File: config.mk
export PLATFORM = asap7
export DESIGN_NAME = regfile_psr
export DESIGN_NICKNAME = d
export VERILOG_FILES = /design/src/rtl/regfile_psr.sv
export SDC_FILE = /design/constraint.sdc
export NUM_CORES = 1
export LEC_CHECK = 0
export BUFFER_PORTS_ARGS = -buffer_cell BUFx4_ASAP7_75t_R
export CAP_MARGIN = 20
export CORE_MARGIN = 1.2
export CORE_UTILIZATION = 55
export CORNER = TC
export DETAILED_ROUTE_END_ITERATION = 12
export PLACE_DENSITY_LB_ADDON = 0.1
export SLEW_MARGIN = 20
export SYNTH_ARGS = -nofsm -noshare
export SYNTH_HDL_FRONTEND = slang
export SYNTH_SLANG_ARGS = --single-unit
File: constraint.sdc
# times in ps, capacitances in fF
create_clock -name clk -period 240 [get_ports clk]
set_input_delay 36 -clock clk [delete_from_list [all_inputs] [get_ports clk]]
set_output_delay 36 -clock clk [all_outputs]
set_load 5 [all_outputs]
File: src/rtl/regfile_psr.sv
// Register file with two combinational read ports, one synchronous write port,
// and a 5-bit PSR updated by masked ALU flags or a whole-register load.
module regfile_psr #(
  parameter int WIDTH  = 16,
  parameter int NREGS  = 16,
  parameter int ADDR_W = 4
) (
  input  logic              clk,
  input  logic              reset_n,
  input  logic [ADDR_W-1:0] ra_addr,
  input  logic [ADDR_W-1:0] rb_addr,
  output logic [WIDTH-1:0]  A,
  output logic [WIDTH-1:0]  B,
  input  logic              wr_en,
  input  logic [ADDR_W-1:0] wr_addr,
  input  logic [WIDTH-1:0]  wr_data,
  input  logic              flags_en,
  input  logic [4:0]        flags_in,
  input  logic [4:0]        flags_mask,
  input  logic              psr_load,
  input  logic [4:0]        psr_data,
  output logic [4:0]        psr,
  output logic              carry
);

  localparam logic [ADDR_W:0] NREGS_W = NREGS[ADDR_W:0];

  logic [WIDTH-1:0] regs_q [NREGS];
  logic [4:0]       psr_q, psr_d;
  logic             wr_ok, ra_ok, rb_ok;

  assign wr_ok = ({1'b0, wr_addr} < NREGS_W);
  assign ra_ok = ({1'b0, ra_addr} < NREGS_W);
  assign rb_ok = ({1'b0, rb_addr} < NREGS_W);

  always_ff @(posedge clk or negedge reset_n) begin
    if (!reset_n) begin
      for (int i = 0; i < NREGS; i++) regs_q[i] <= '0;
    end else if (wr_en && wr_ok) begin
      regs_q[wr_addr] <= wr_data;
    end
  end

  // No write bypass: wr_data comes from the ALU fed by A/B, so a bypass would loop.
  always_comb begin
    A = '0;
    B = '0;
    if (ra_ok) A = regs_q[ra_addr];
    if (rb_ok) B = regs_q[rb_addr];
  end

  always_comb begin
    psr_d = psr_q;
    if (psr_load)
      psr_d = psr_data;
    else if (flags_en)
      psr_d = (psr_q & ~flags_mask) | (flags_in & flags_mask);
  end

  always_ff @(posedge clk or negedge reset_n) begin
    if (!reset_n) psr_q <= '0;
    else          psr_q <= psr_d;
  end

  assign psr   = psr_q;
  assign carry = psr_q[3];

endmodule
== After elaboration in Yosys (flattened, before gate mapping) ==
Cells that the tools add are included.

* Output and inout bits: 38
* Bits of input ports: 48
* Bits in registers: 261
* Word-level logic and storage cells: 41

* Bitwise gates (word level): 7
* Reduce and logical (&&, ||, !) cells: 2
* Magnitude comparators: 4
* Muxes and demuxes: 11

{| class="wikitable"
|+ Operators with widths
! operator !! number
|-
| $bwmux W256 || 1
|-
| $bmux W16 S4 || 2
|-
| $mux W16 || 5
|-
| $demux W16 S4 || 1
|-
| $ge A5 B5 Y1 const B || 3
|-
| $not A4 Y5 || 3
|-
| $and A5 B5 Y5 || 2
|-
| $mux W5 || 2
|-
| $lt A5 B1 Y1 const B || 1
|-
| $not A5 Y5 || 1
|-
| $or A5 B5 Y5 || 1
|-
| $reduce_bool A2 Y1 || 1
|-
| $logic_and A1 B1 Y1 || 1
|}

== Logic depth before layout (Yosys ltp) ==
Gate-level depths: netlist (run 1).

* Depth after elaboration: 6
* Gate-level depth with buffers: 7
* Gate-level depth less buffers: 4

== Worst setup path after synthesis (run 1) ==
Ideal clock, no wire load.

* Kind: input to output
* From: input ra_addr[1]
* To: output A[0]
* Setup slack: -1.9 ps
* Stages on the path: 7
* Data required time: 204.0 ps
* Arrival time: 205.9 ps
* Buffers on the path: 3
* Cells stage by stage: BUFx6f -> BUFx12f -> BUFx12f -> NAND2x1 -> OA211x2 -> OA33x2 -> AND2x4

* Longest elaborated chain between the ends: 4

{| class="wikitable"
|+ RTL lines
! item !! RTL line !! text
|-
| start: declaration || 10 || <nowiki>input logic [ADDR_W-1:0] ra_addr,</nowiki>
|-
| $not A4 Y5 (not written as such) || 48 || <nowiki>if (ra_ok) A = regs_q[ra_addr];</nowiki>
|-
| $bmux W16 S4 || 48 ||
|-
| $mux W16 (not written as such) (2 in a row) || 48 ||
|-
| end: declaration || 12 || <nowiki>output logic [WIDTH-1:0] A,</nowiki>
|}

Every way passes these cells. The select of a mux whose other input is x is not followed.

== Final worst setup path (run 1) ==
* From: register regs_q[140] (netlist name)
* To: output A[12]

* Longest elaborated chain between the ends: 3

{| class="wikitable"
|+ RTL lines
! item !! RTL line !! text
|-
| start: declaration || 28 || <nowiki>logic [WIDTH-1:0] regs_q [NREGS];</nowiki>
|-
| start signal: indexed assignment || 40 || <nowiki>regs_q[wr_addr] <= wr_data;</nowiki>
|-
| $bmux W16 S4 || 48 ||
|-
| $mux W16 (not written as such) (2 in a row) || 48 ||
|}

Every way passes these cells. The select of a mux whose other input is x is not followed.

==> results of run 1 <==
[kinds of logic (layout without fill, tap and decap cells)]
group | count (synthesis) | in the layout | share of synthesized area, %
compound gates | 586 | 586 | 26.9
buf+inv | 310 | 649 | 10.0
simple gates | 582 | 582 | 22.2
other cells | 1 | 261 | 0.0181
flops | 261 | 261 | 40.9
[cells in the mapped netlist (all sizes together)]
library cell | instances | area [µm²]
NOR2 | 97 | 8.49
OR5 | 5 | 0.583
OA211 | 256 | 29.9
AO21 | 96 | 8.40
AND2 | 33 | 4.75
TIEHI | 1 | 0.0437
OR2 | 4 | 0.350
NAND2 | 422 | 36.9
BUF | 167 | 18.0
OR3 | 6 | 0.525
AND3 | 9 | 1.25
AOI21 | 5 | 0.583
AND5 | 1 | 0.292
OA21 | 165 | 16.8
DFFASRHQN | 261 | 98.9
INV | 143 | 6.27
OA33 | 64 | 9.33
OR4 | 4 | 0.408
AND4 | 1 | 0.117
[critical path, delay by kind of cell, from the launching register on]
family | cells | cell delay, ps
flip-flops | 1 | 68
AO/OA/AOI/OAI | 2 | 79
AND/OR/NAND/NOR | 2 | 37
buffers and inverters | 1 | 22
[worst paths after layout]
| check | start | depth (start not counted) | endpoint | slack, ps |
|---|---|---|---|---|
| worst max-delay path | regs_q[140]$_DFFE_PN0P_ | 5 | A[12] | -106 |
| worst min-delay path | flags_mask[3] | 5 | psr[3]$_DFFE_PN0P_ | 11 |
| worst max register to register | regs_q[17]$_DFFE_PN0P_ | 5 | regs_q[17]$_DFFE_PN0P_ | 59 |
| worst min register to register | regs_q[165]$_DFFE_PN0P_ | 2 | regs_q[165]$_DFFE_PN0P_ | 70 |
| max in group asynchronous | reset_n | 5 | regs_q[33]$_DFFE_PN0P_ | 135 |
| min in group asynchronous | reset_n | 5 | regs_q[142]$_DFFE_PN0P_ | 12 |
[registers in the layout, summed over array words and instances, names as in the netlist]
signal,flops
psr,5
regs_q,256
[power groups by stage]
stage               logic, µW  clock network (µW)  registers [µW]
floorplan                1190                   0            1850
global placement         1670                   0            1850
detailed placement       1690                   0            1850
CTS                      1760                1230            1830
global route             1860                1280            1850
finish                   1790                1230            1830
[cell type report]
cell class / instances / area (µm²)
fill: 2295 / 139
clock inverter: 2 / 0.146
inverter: 143 / 6.28
tap: 154 / 4.49
sequential: 261 / 98.9
clock buffer: 61 / 9.45
timing repair buffer: 443 / 45.7
tie: 261 / 11.4
multi-input combinational: 1168 / 119
[stage by stage]
step | hold slack, ps | utilization [%] | setup WS [ps]
final | 11.1 | 68.0 | -106
after global routing | 3.17 | 68.0 | -118
after CTS | 0.915 | 67.7 | -110
after detailed placement | 47.5 | 64.0 | -56.6
after global placement | 49.4 | 64.0 | -56.1
after floorplan | 14.8 | - | -1.17
[metal layers]
metal	vias up	track usage [%]	part of all wire [%]	wire, µm
M7	-	0	0	0
M6	0	0	0	0
M5	0	2.42	2.2	145
M4	131	4.03	15	985
M3	1513	28.0	49	3170
M2	10844	32.9	33	2160
M1	6896	-	-	-
[timing repair]
item | in CTS | in global routing
hold endpoints to repair | 377 | 5
resized for setup | 77 | 0
cloned | 0 | 0
pin swaps | 91 | 35
hold buffers | 53 | 3
setup buffers | 11 | 12
setup endpoints to repair | 38 | 38
==> results.txt, run 1 <==
row count: 77
maximum VDD drop: 0.00758 V
global-route wire length before repair: 9.59 mm
clock insertion delay at the later pin of the skew report: 100 ps
routed length per instance: 2.59 µm
period utilization: 144%
RSZ-0062 raised after global routing: yes
vias in the first global route: 16882
Nets: 2362
most frequent cells in the layout: NAND2x1, DFFASRHQNx1, TIEHIx1, OA211x2, BUFx3
maximum buffer depth of the clock tree: 3
violated checks: negative setup slack
largest net degree at the start of global routing: 65
TritonCTS buffer count: 36
post-route setup TNS: -3198 ps
Clk Tree Root Cell: BUFx4
Seq/Total Area, Yosys: 40.9%
HP Class: in2reg
Die Span Y: 23.4 µm
placed inst area: 278 µm²
Die ar.: 546 µm²
Top Ports: 86
Remaining DRCs: 0
Sequential Power Share: 37.8%
relative slew slack: 32.5%
final setup margin: -106 ps
DP Wirelength: 4.27 mm
net switching power: 1480 µW
Via-to-Cell Ratio: 7.78
Slowest cell on crit path: DFFASRHQNx1
number of port buffers: 85
H-tree depth: 2
WP data required: 204 ps
CTS tree: done
drt total wl: 6.47 mm
DRT Pass-1 Iters: 4
DRT iter0 DRCs: 639
Cell variety after synth: 26
Post-Syn Area: 242 µm²
sw frac: 30.5%
ANT nets after route: 0
worst-margin pin slew: 216 ps
Final setup viols: 35
Post-Layout Cell Count: 2493
LEAKAGE: 0.227 µW
Final Total Pwr: 4850 µW
#FFs+latches synth: 261
Area Overhead vs Synth: 22.0%
crit-path max cell delay: 68 ps
leading cell type in the layout, fill and taps excluded: NAND2x1
FMAX: 2890 MHz
Final Hold Viols: 0
core area: 434 µm²
Worst Path Arrival: 310 ps
CTS Sinks: 261
CTS clock-pin slew for the worst setup and hold paths: 14 ps
Power Density: 16400 nW/µm²
Final min period: 346 ps
Combinational Power Share: 36.9%
Ant. Diodes: 0
crit-path max FO: 3
Initial Utilization: 55.7%
Max-cap violations: 0
Post-Place Cells: 2351
Yosys warnings: 1
CP endpoint kind: primary output
skew final: 0 ps
crit-path cells: NAND2x1 -> OA211x2 -> OA33x2 -> AND2x4 -> BUFx6f
Tot GR Track Use: 13.8%
synthesized area per cell: 0.139 µm²
die width: 23.4 µm
share of cells above drive strength 1: 44.4%
status: finished with violations
Worst Setup Start Kind: flip-flop
cell-internal power: 3370 µW
critical path class: reg2out
Clock Power Share: 25.3%
grt ovf: 0
Slew Limit Fails: 0
via count: 19384
Synth Instances: 1740
fin area: 295 µm²
RD Place Congestion: 0.590
Power figures use the tool's default switching activity.
==> run 2, diff against run 1 <==
--- a/config.mk
+++ b/config.mk
@@ -12,6 +12,7 @@
 export CORNER = TC
 export DETAILED_ROUTE_END_ITERATION = 12
 export PLACE_DENSITY_LB_ADDON = 0.1
+export SETUP_SLACK_MARGIN = 50.0
 export SLEW_MARGIN = 20
 export SYNTH_ARGS = -nofsm -noshare
 export SYNTH_HDL_FRONTEND = slang
==> run 2 against run 1 <==
The run still ends with negative setup slack unresolved. Global-route usage is 0.16 points higher. Sequential share of layout area down 0.17 points. Worst hold slack worse by 3.1 ps. Sequential power barely moved. Design area increased by 0.50%. Critical path depth stayed put. Flip-flop and latch count did not move. Critical endpoint is now A[15]. Largest cell class unchanged. Largest power group unchanged.
==> results.txt, run 2 (synthesis gave the netlist of run 1 again) <==
status: finished with violations
violated checks: negative setup slack
Die ar.: 546 µm² (unchanged)
Final Total Pwr: 4840 µW (about the same)
H-tree depth: 2 (unchanged)
Worst Setup Start Kind: flip-flop
Biggest register: regs_q
worst-margin pin slew: 220 ps (+3.61 ps)
largest net degree at the start of global routing: 65 (unchanged)
routed length per instance: 2.59 µm (about the same)
Clk Tree Root Cell: BUFx4
drt total wl: 6.49 mm (+0.43%)
DRT iter0 DRCs: 708 (+11%)
critical path class: reg2out
final setup margin: -104 ps (+1.52 ps)
vias in the first global route: 16983 (+0.60%)
Via-to-Cell Ratio: 7.76 (-0.24%)
TritonCTS buffer count: 35 (-2.8%)
skew final: 0 ps (unchanged)
Largest delay share family, worst path: compound AO/OA/AOI/OAI gates
most frequent cells in the layout: NAND2x1, DFFASRHQNx1, TIEHIx1, OA211x2, BUFx3
number of port buffers: 85 (unchanged)
M4 wire length: 804 µm (-18%)
crit-path max FO: 3 (unchanged)
maximum buffer depth of the clock tree: 3 (unchanged)
die width: 23.4 µm (unchanged)
leading cell type in the layout, fill and taps excluded: NAND2x1
period utilization: 143% (-0.63 points)
CP endpoint kind: primary output
Ant. Diodes: 0 (unchanged)
CTS clock-pin slew for the worst setup and hold paths: 15 ps (about the same)
max FFs per register: 256 (unchanged)
global-route wire length before repair: 9.71 mm (+1.2%)
Core Util, Final: 68.3% (+0.34 points)
share of cells above drive strength 1: 45.0% (+0.66 points)
FMAX: 2910 MHz (+0.44%)
Initial Utilization: 55.7% (unchanged)
footprint of the multi-input gates: 119 µm² (+0.39%)
HP Class: in2reg
LEAKAGE: 0.228 µW (+0.65%)
row count: 77 (unchanged)
WP data required: 204 ps (about the same)
Buf/Inv on CP: 1 (unchanged)
Slew Limit Fails: 0 (unchanged)
relative slew slack: 31.4% (-1.1 points)
RD Place Congestion: 0.602 (+2.1%)
core area: 434 µm² (unchanged)
via count: 19416 (+0.17%)
Worst Path Arrival: 308 ps (-2 ps)
crit-path cells: NAND2x2 -> OA211x2 -> OA33x2 -> AND2x4 -> BUFx6f
Final setup viols: 34 (-2.9%)
DRT Pass-1 Iters: 7 (+3)
Place WS: -55.6 ps (+0.961 ps)
clock insertion delay at the later pin of the skew report: 97 ps (-4 ps)
CTS Sinks: 261 (unchanged)
Die Span Y: 23.4 µm (unchanged)
DP Wirelength: 4.39 mm (+2.8%)
routed wl M3: 3.36 mm (+5.8%)
ANT nets after route: 0 (unchanged)
wl on M2: 2.11 mm (-2.1%)
maximum VDD drop: 0.00744 V (-1.8%)
FILL cells: 2282 (-0.57%)
Sequential cell area: 98.9 µm² (unchanged)
CTS tree: done
RSZ-0062 raised after global routing: yes
Nets: 2374 (+0.51%)
Tot GR Track Use: 13.9% (+0.16 points)
Top Ports: 86 (unchanged)
post-route setup TNS: -3144 ps (+54.1 ps)
Remaining DRCs: 0 (unchanged)
Final min period: 344 ps (-1.52 ps)
reg2reg setup slack: 55 ps (-4 ps)
Final Hold Viols: 0 (unchanged)
Slowest cell on crit path: DFFASRHQNx1
hold_ws: 8.04 ps (-3.06 ps)
Max-cap violations: 0 (unchanged)
grt ovf: 0 (unchanged)
Power Density: 16300 nW/µm² (-0.55%)
Area Overhead vs Synth: 22.6%
crit-path max cell delay: 74 ps (+6 ps)
## run 2: cell count changes in the layout (fill, tap and decap cells not counted)
cell | before | now
BUFx3 | 235 | 248
NAND2x1 | 420 | 412
NAND2x2 | 2 | 10
BUFx10 | 4 | 9
BUFx6f | 101 | 97
BUFx8 | 45 | 42
INVx1 | 141 | 139
INVx2 | 2 | 4
INVx3 | 2 | 0
BUFx2 | 67 | 68
## run 2: cell type report
type / instances / share of cell area [%]
multi-input combinational: 1168 / 40.2
sequential: 261 / 33.3
timing repair buffer: 456 / 15.9
tie: 261 / 3.85
clock buffer: 60 / 3.08
inverter: 143 / 2.13
tap: 154 / 1.51
## run 2: worst paths after layout
kind / start / endpoint / cells after the start
min: psr_load / psr[2]$_DFFE_PN0P_ / 4
max reg2reg: psr[4]$_DFFE_PN0P_ / psr[4]$_DFFE_PN0P_ / 6
max: regs_q[143]$_DFFE_PN0P_ / A[15] / 5
min reg2reg: regs_q[117]$_DFFE_PN0P_ / regs_q[117]$_DFFE_PN0P_ / 2
min in group asynchronous: reset_n / regs_q[215]$_DFFE_PN0P_ / 5
max in group asynchronous: reset_n / regs_q[23]$_DFFE_PN0P_ / 5
## run 2: where the power goes
group	switching [µW]	leakage, µW	internal [µW]	total (µW)
sequential	276	0.0488	1560	1830
combinational	735	0.167	1090	1820
clock	473	0.0121	710	1180
total	1480	0.228	3360	4840
## run 2: timing repair
| item | 4_1_cts | 5_1_grt |
|---|---|---|
| hold endpoints to repair | 337 | 18 |
| hold buffers | 52 | 5 |
| gates resized for setup | 77 | 0 |
| setup endpoints to repair | 38 | 38 |
| setup buffers | 17 | 7 |
| cloned | 0 | 0 |
| pin swaps | 97 | 55 |
## run 2: tightest hold or removal path, stage by stage
cell and delay (ps):
BUFx4 22, INVx1 17, OA21x2 27, BUFx2 17
## run 2: through the flow
stage / instance area, µm² / cells
2_1_floorplan: 255 / 2000
3_3_place_gp: 280 / 2362
3_5_place_dp: 280 / 2362
4_1_cts: 296 / 2491
5_1_grt: 297 / 2503
6_report: 297 / 2503
## run 2: layer usage
layer / GRT usage [%] / part of all wire, % / up-vias
M4: 3.30 / 12 / 183
M1: - / - / 6918
M6: 0 / 0 / 0
M2: 31.5 / 33 / 10784
M3: 29.9 / 52 / 1531
M7: 0 / 0 / -
M5: 3.22 / 3.3 / 0
==> run 3, diff against run 2 <==
--- a/config.mk
+++ b/config.mk
@@ -5,12 +5,12 @@
 export SDC_FILE = /design/constraint.sdc
 export NUM_CORES = 1
 export LEC_CHECK = 0
-export BUFFER_PORTS_ARGS = -buffer_cell BUFx4_ASAP7_75t_R
 export CAP_MARGIN = 20
 export CORE_MARGIN = 1.2
 export CORE_UTILIZATION = 55
 export CORNER = TC
 export DETAILED_ROUTE_END_ITERATION = 12
+export DONT_BUFFER_PORTS = 1
 export PLACE_DENSITY_LB_ADDON = 0.1
 export SETUP_SLACK_MARGIN = 50.0
 export SLEW_MARGIN = 20
==> run 3 against run 2 <==
The flow finishes with violations (max-slew violations, negative setup slack). Via count fell by 4.7%. Critical endpoint is now B[13]. Design area fell by 7.3%. Register-to-register slack got worse by 14 ps. Non-clock buffer count fell by 210. Utilization fell by 5.0 points. First-iteration DRC count fell by 17%. Global-route usage fell by 0.57 points.
==> results.txt, run 3 (synthesis gave the netlist of run 1 again) <==
largest net degree at the start of global routing: 262 (+300%)
CTS clock-pin slew for the worst setup and hold paths: 16 ps (about the same)
routed length per instance: 2.76 µm (+6.6%)
status: finished with violations
global-route wire length before repair: 9.27 mm (-4.5%)
crit-path max FO: 121 (+118)
share of cells above drive strength 1: 40.0% (-5.1 points)
Ant. Diodes: 0 (unchanged)
Remaining DRCs: 0 (unchanged)
Post-Place Cells: 2031 (-14%)
M4 wire length: 868 µm (+8.0%)
leading cell type in the layout, fill and taps excluded: NAND2x1
crit-path cells: BUFx24 -> OA211x2 -> OA33x2 -> AND2x4
core area: 434 µm² (unchanged)
wl on M2: 2.08 mm (-1.8%)
CTS Sinks: 261 (unchanged)
r2r startpoint: psr[0]$_DFFE_PN0P_
period utilization: 155% (+11 points)
Nets: 2164 (-8.8%)
Clk Tree Root Cell: BUFx4
Power Density: 16700 nW/µm² (+2.5%)
LEAKAGE: 0.197 µW (-14%)
hold_ws: 6.98 ps (-1.06 ps)
Worst Setup Start Kind: input pin
DP Wirelength: 3.51 mm (-20%)
clock insertion delay at the later pin of the skew report: 98 ps (+2 ps)
Final Total Pwr: 4600 µW (-5.0%)
routed wl M3: 3.23 mm (-3.9%)
RSZ-0062 raised after global routing: yes
global route hottest layer: M2
Sequential cell area: 98.9 µm² (unchanged)
Final min period: 372 ps (+27.6 ps)
Worst Path Arrival: 336 ps (+28 ps)
relative slew slack: -9.05% (-40 points)
Tot GR Track Use: 13.4% (-0.57 points)
HP Class: in2reg
Area Overhead vs Synth: 13.7%
FMAX: 2690 MHz (-7.4%)
TritonCTS buffer count: 35 (unchanged)
CTS tree: done
violated checks: max-slew violations, negative setup slack
number of port buffers: 0 (-100%)
FF-to-FF End: psr[0]$_DFFE_PN0P_
footprint of the multi-input gates: 119 µm² (unchanged)
Die ar.: 546 µm² (unchanged)
Final Hold Viols: 0 (unchanged)
Die Span Y: 23.4 µm (unchanged)
Top Ports: 86 (unchanged)
FILL cells: 2314 (+1.4%)
RD Place Congestion: 0.568 (-5.7%)
Biggest register: regs_q
Worst Hold Path EP: regs_q[164]$_DFFE_PN0P_
maximum VDD drop: 0.00739 V (-0.63%)
drt total wl: 6.35 mm (-2.3%)
DRT Pass-1 Iters: 4 (-3)
Slew Limit Fails: 36 (+36)
vias in the first global route: 15859 (-6.6%)
WP data required: 204 ps (about the same)
reg2reg setup slack: 41 ps (-14 ps)
Post-Layout Cell Count: 2295 (-8.3%)
number of cells on the worst reg-to-reg path: 6 (unchanged)
CP endpoint kind: primary output
most frequent cells in the layout: NAND2x1, DFFASRHQNx1, TIEHIx1, OA211x2, OA21x2
Hold Crit Start: wr_data[4]
M3 usage: 28.4% (-1.5 points)
Core Util, Final: 63.3% (-5.0 points)
worst-margin pin slew: 349 ps (+129 ps)
skew final: 0 ps (unchanged)
critical path class: in2out
crit-path max cell delay: 91 ps (+17 ps)
Hold Path Cell Cnt: 3 (-1)
via count: 18513 (-4.7%)
Slowest cell on crit path: OA211x2
post-route setup TNS: -2976 ps (+168 ps)
grt ovf: 0 (unchanged)
maximum buffer depth of the clock tree: 3 (unchanged)
Via-to-Cell Ratio: 8.07 (+4.0%)
max FFs per register: 256 (unchanged)
M2 Use GR: 30.1% (-1.4 points)
GR Util M4: 4.12% (+0.82 points)
H-tree depth: 2 (unchanged)
ANT nets after route: 0 (unchanged)
Max-cap violations: 0 (unchanged)
Initial Utilization: 55.7% (unchanged)
final setup margin: -132 ps (-27.6 ps)
row count: 77 (unchanged)
DRT iter0 DRCs: 587 (-17%)
die width: 23.4 µm (unchanged)
Final setup viols: 32 (-5.9%)
[run 3: cell count changes in the layout (fill, tap and decap cells not counted), moves of 5 or more]
cell | before | now
BUFx6f | 97 | 28
INVx2 | 4 | 9
BUFx3 | 248 | 100
BUFx4 | 49 | 5
BUFx2 | 68 | 112
INVx1 | 139 | 133
[run 3: per-layer routing]
layer  vias up  share of wire (%)
M4         174                 14
M2       10444                 33
M7           -                  0
M1        6500                  -
M6           0                  0
M3        1395                 51
M5           0                2.7
[run 3: per-stage QoR]
stage          cell area [µm²]  setup slack, ps
2_1_floorplan              255            -1.17
3_3_place_gp               246            -60.1
3_5_place_dp               246            -41.3
4_1_cts                    269            -95.6
5_1_grt                    275             -107
6_report                   275             -132
[run 3: repair_timing]
action	in CTS	in global routing
hold endpoints to repair	522	177
hold buffers	98	11
gates cloned	0	2
endpoints found under the setup margin	38	38
pin swaps	106	94
setup buffers	67	18
gates resized for setup	7	5
[run 3: power by group]
| part | leakage [µW] | total, µW | internal (µW) | switching, µW |
|---|---|---|---|---|
| Sequential | 0.0488 | 1840 | 1560 | 285 |
| Combinational | 0.135 | 1520 | 864 | 651 |
| Clock | 0.0131 | 1240 | 760 | 483 |
[run 3: worst max-delay path, delay by kind of cell]
family | cells | cell delay (ps)
AO/OA/AOI/OAI | 2 | 135
buffers and inverters | 1 | 28
AND/OR/NAND/NOR | 1 | 26
[run 3: how the worst max path moves through the flow]
stage	startpoint	end	slack [ps]	cells after the start
2_1_floorplan	ra_addr[1]	A[15]	-1	7
3_3_place_gp	ra_addr[1]	A[1]	-60	3
3_5_place_dp	ra_addr[1]	A[1]	-41	3
4_1_cts	regs_q[28]$_DFFE_PN0P_	A[12]	-96	4
5_1_grt	regs_q[140]$_DFFE_PN0P_	B[12]	-107	4
6_report	rb_addr[1]	B[13]	-132	4
[run 3: layout make-up]
class	instances	share of cell area, %
Multi-Input combinational cell	1168	43.4
Sequential cell	261	36.0
Timing Repair Buffer	246	8.99
Tie cell	261	4.15
Clock buffer	60	3.49
Inverter	143	2.33
Tap cell	154	1.63
Clock inverter	2	0.0583
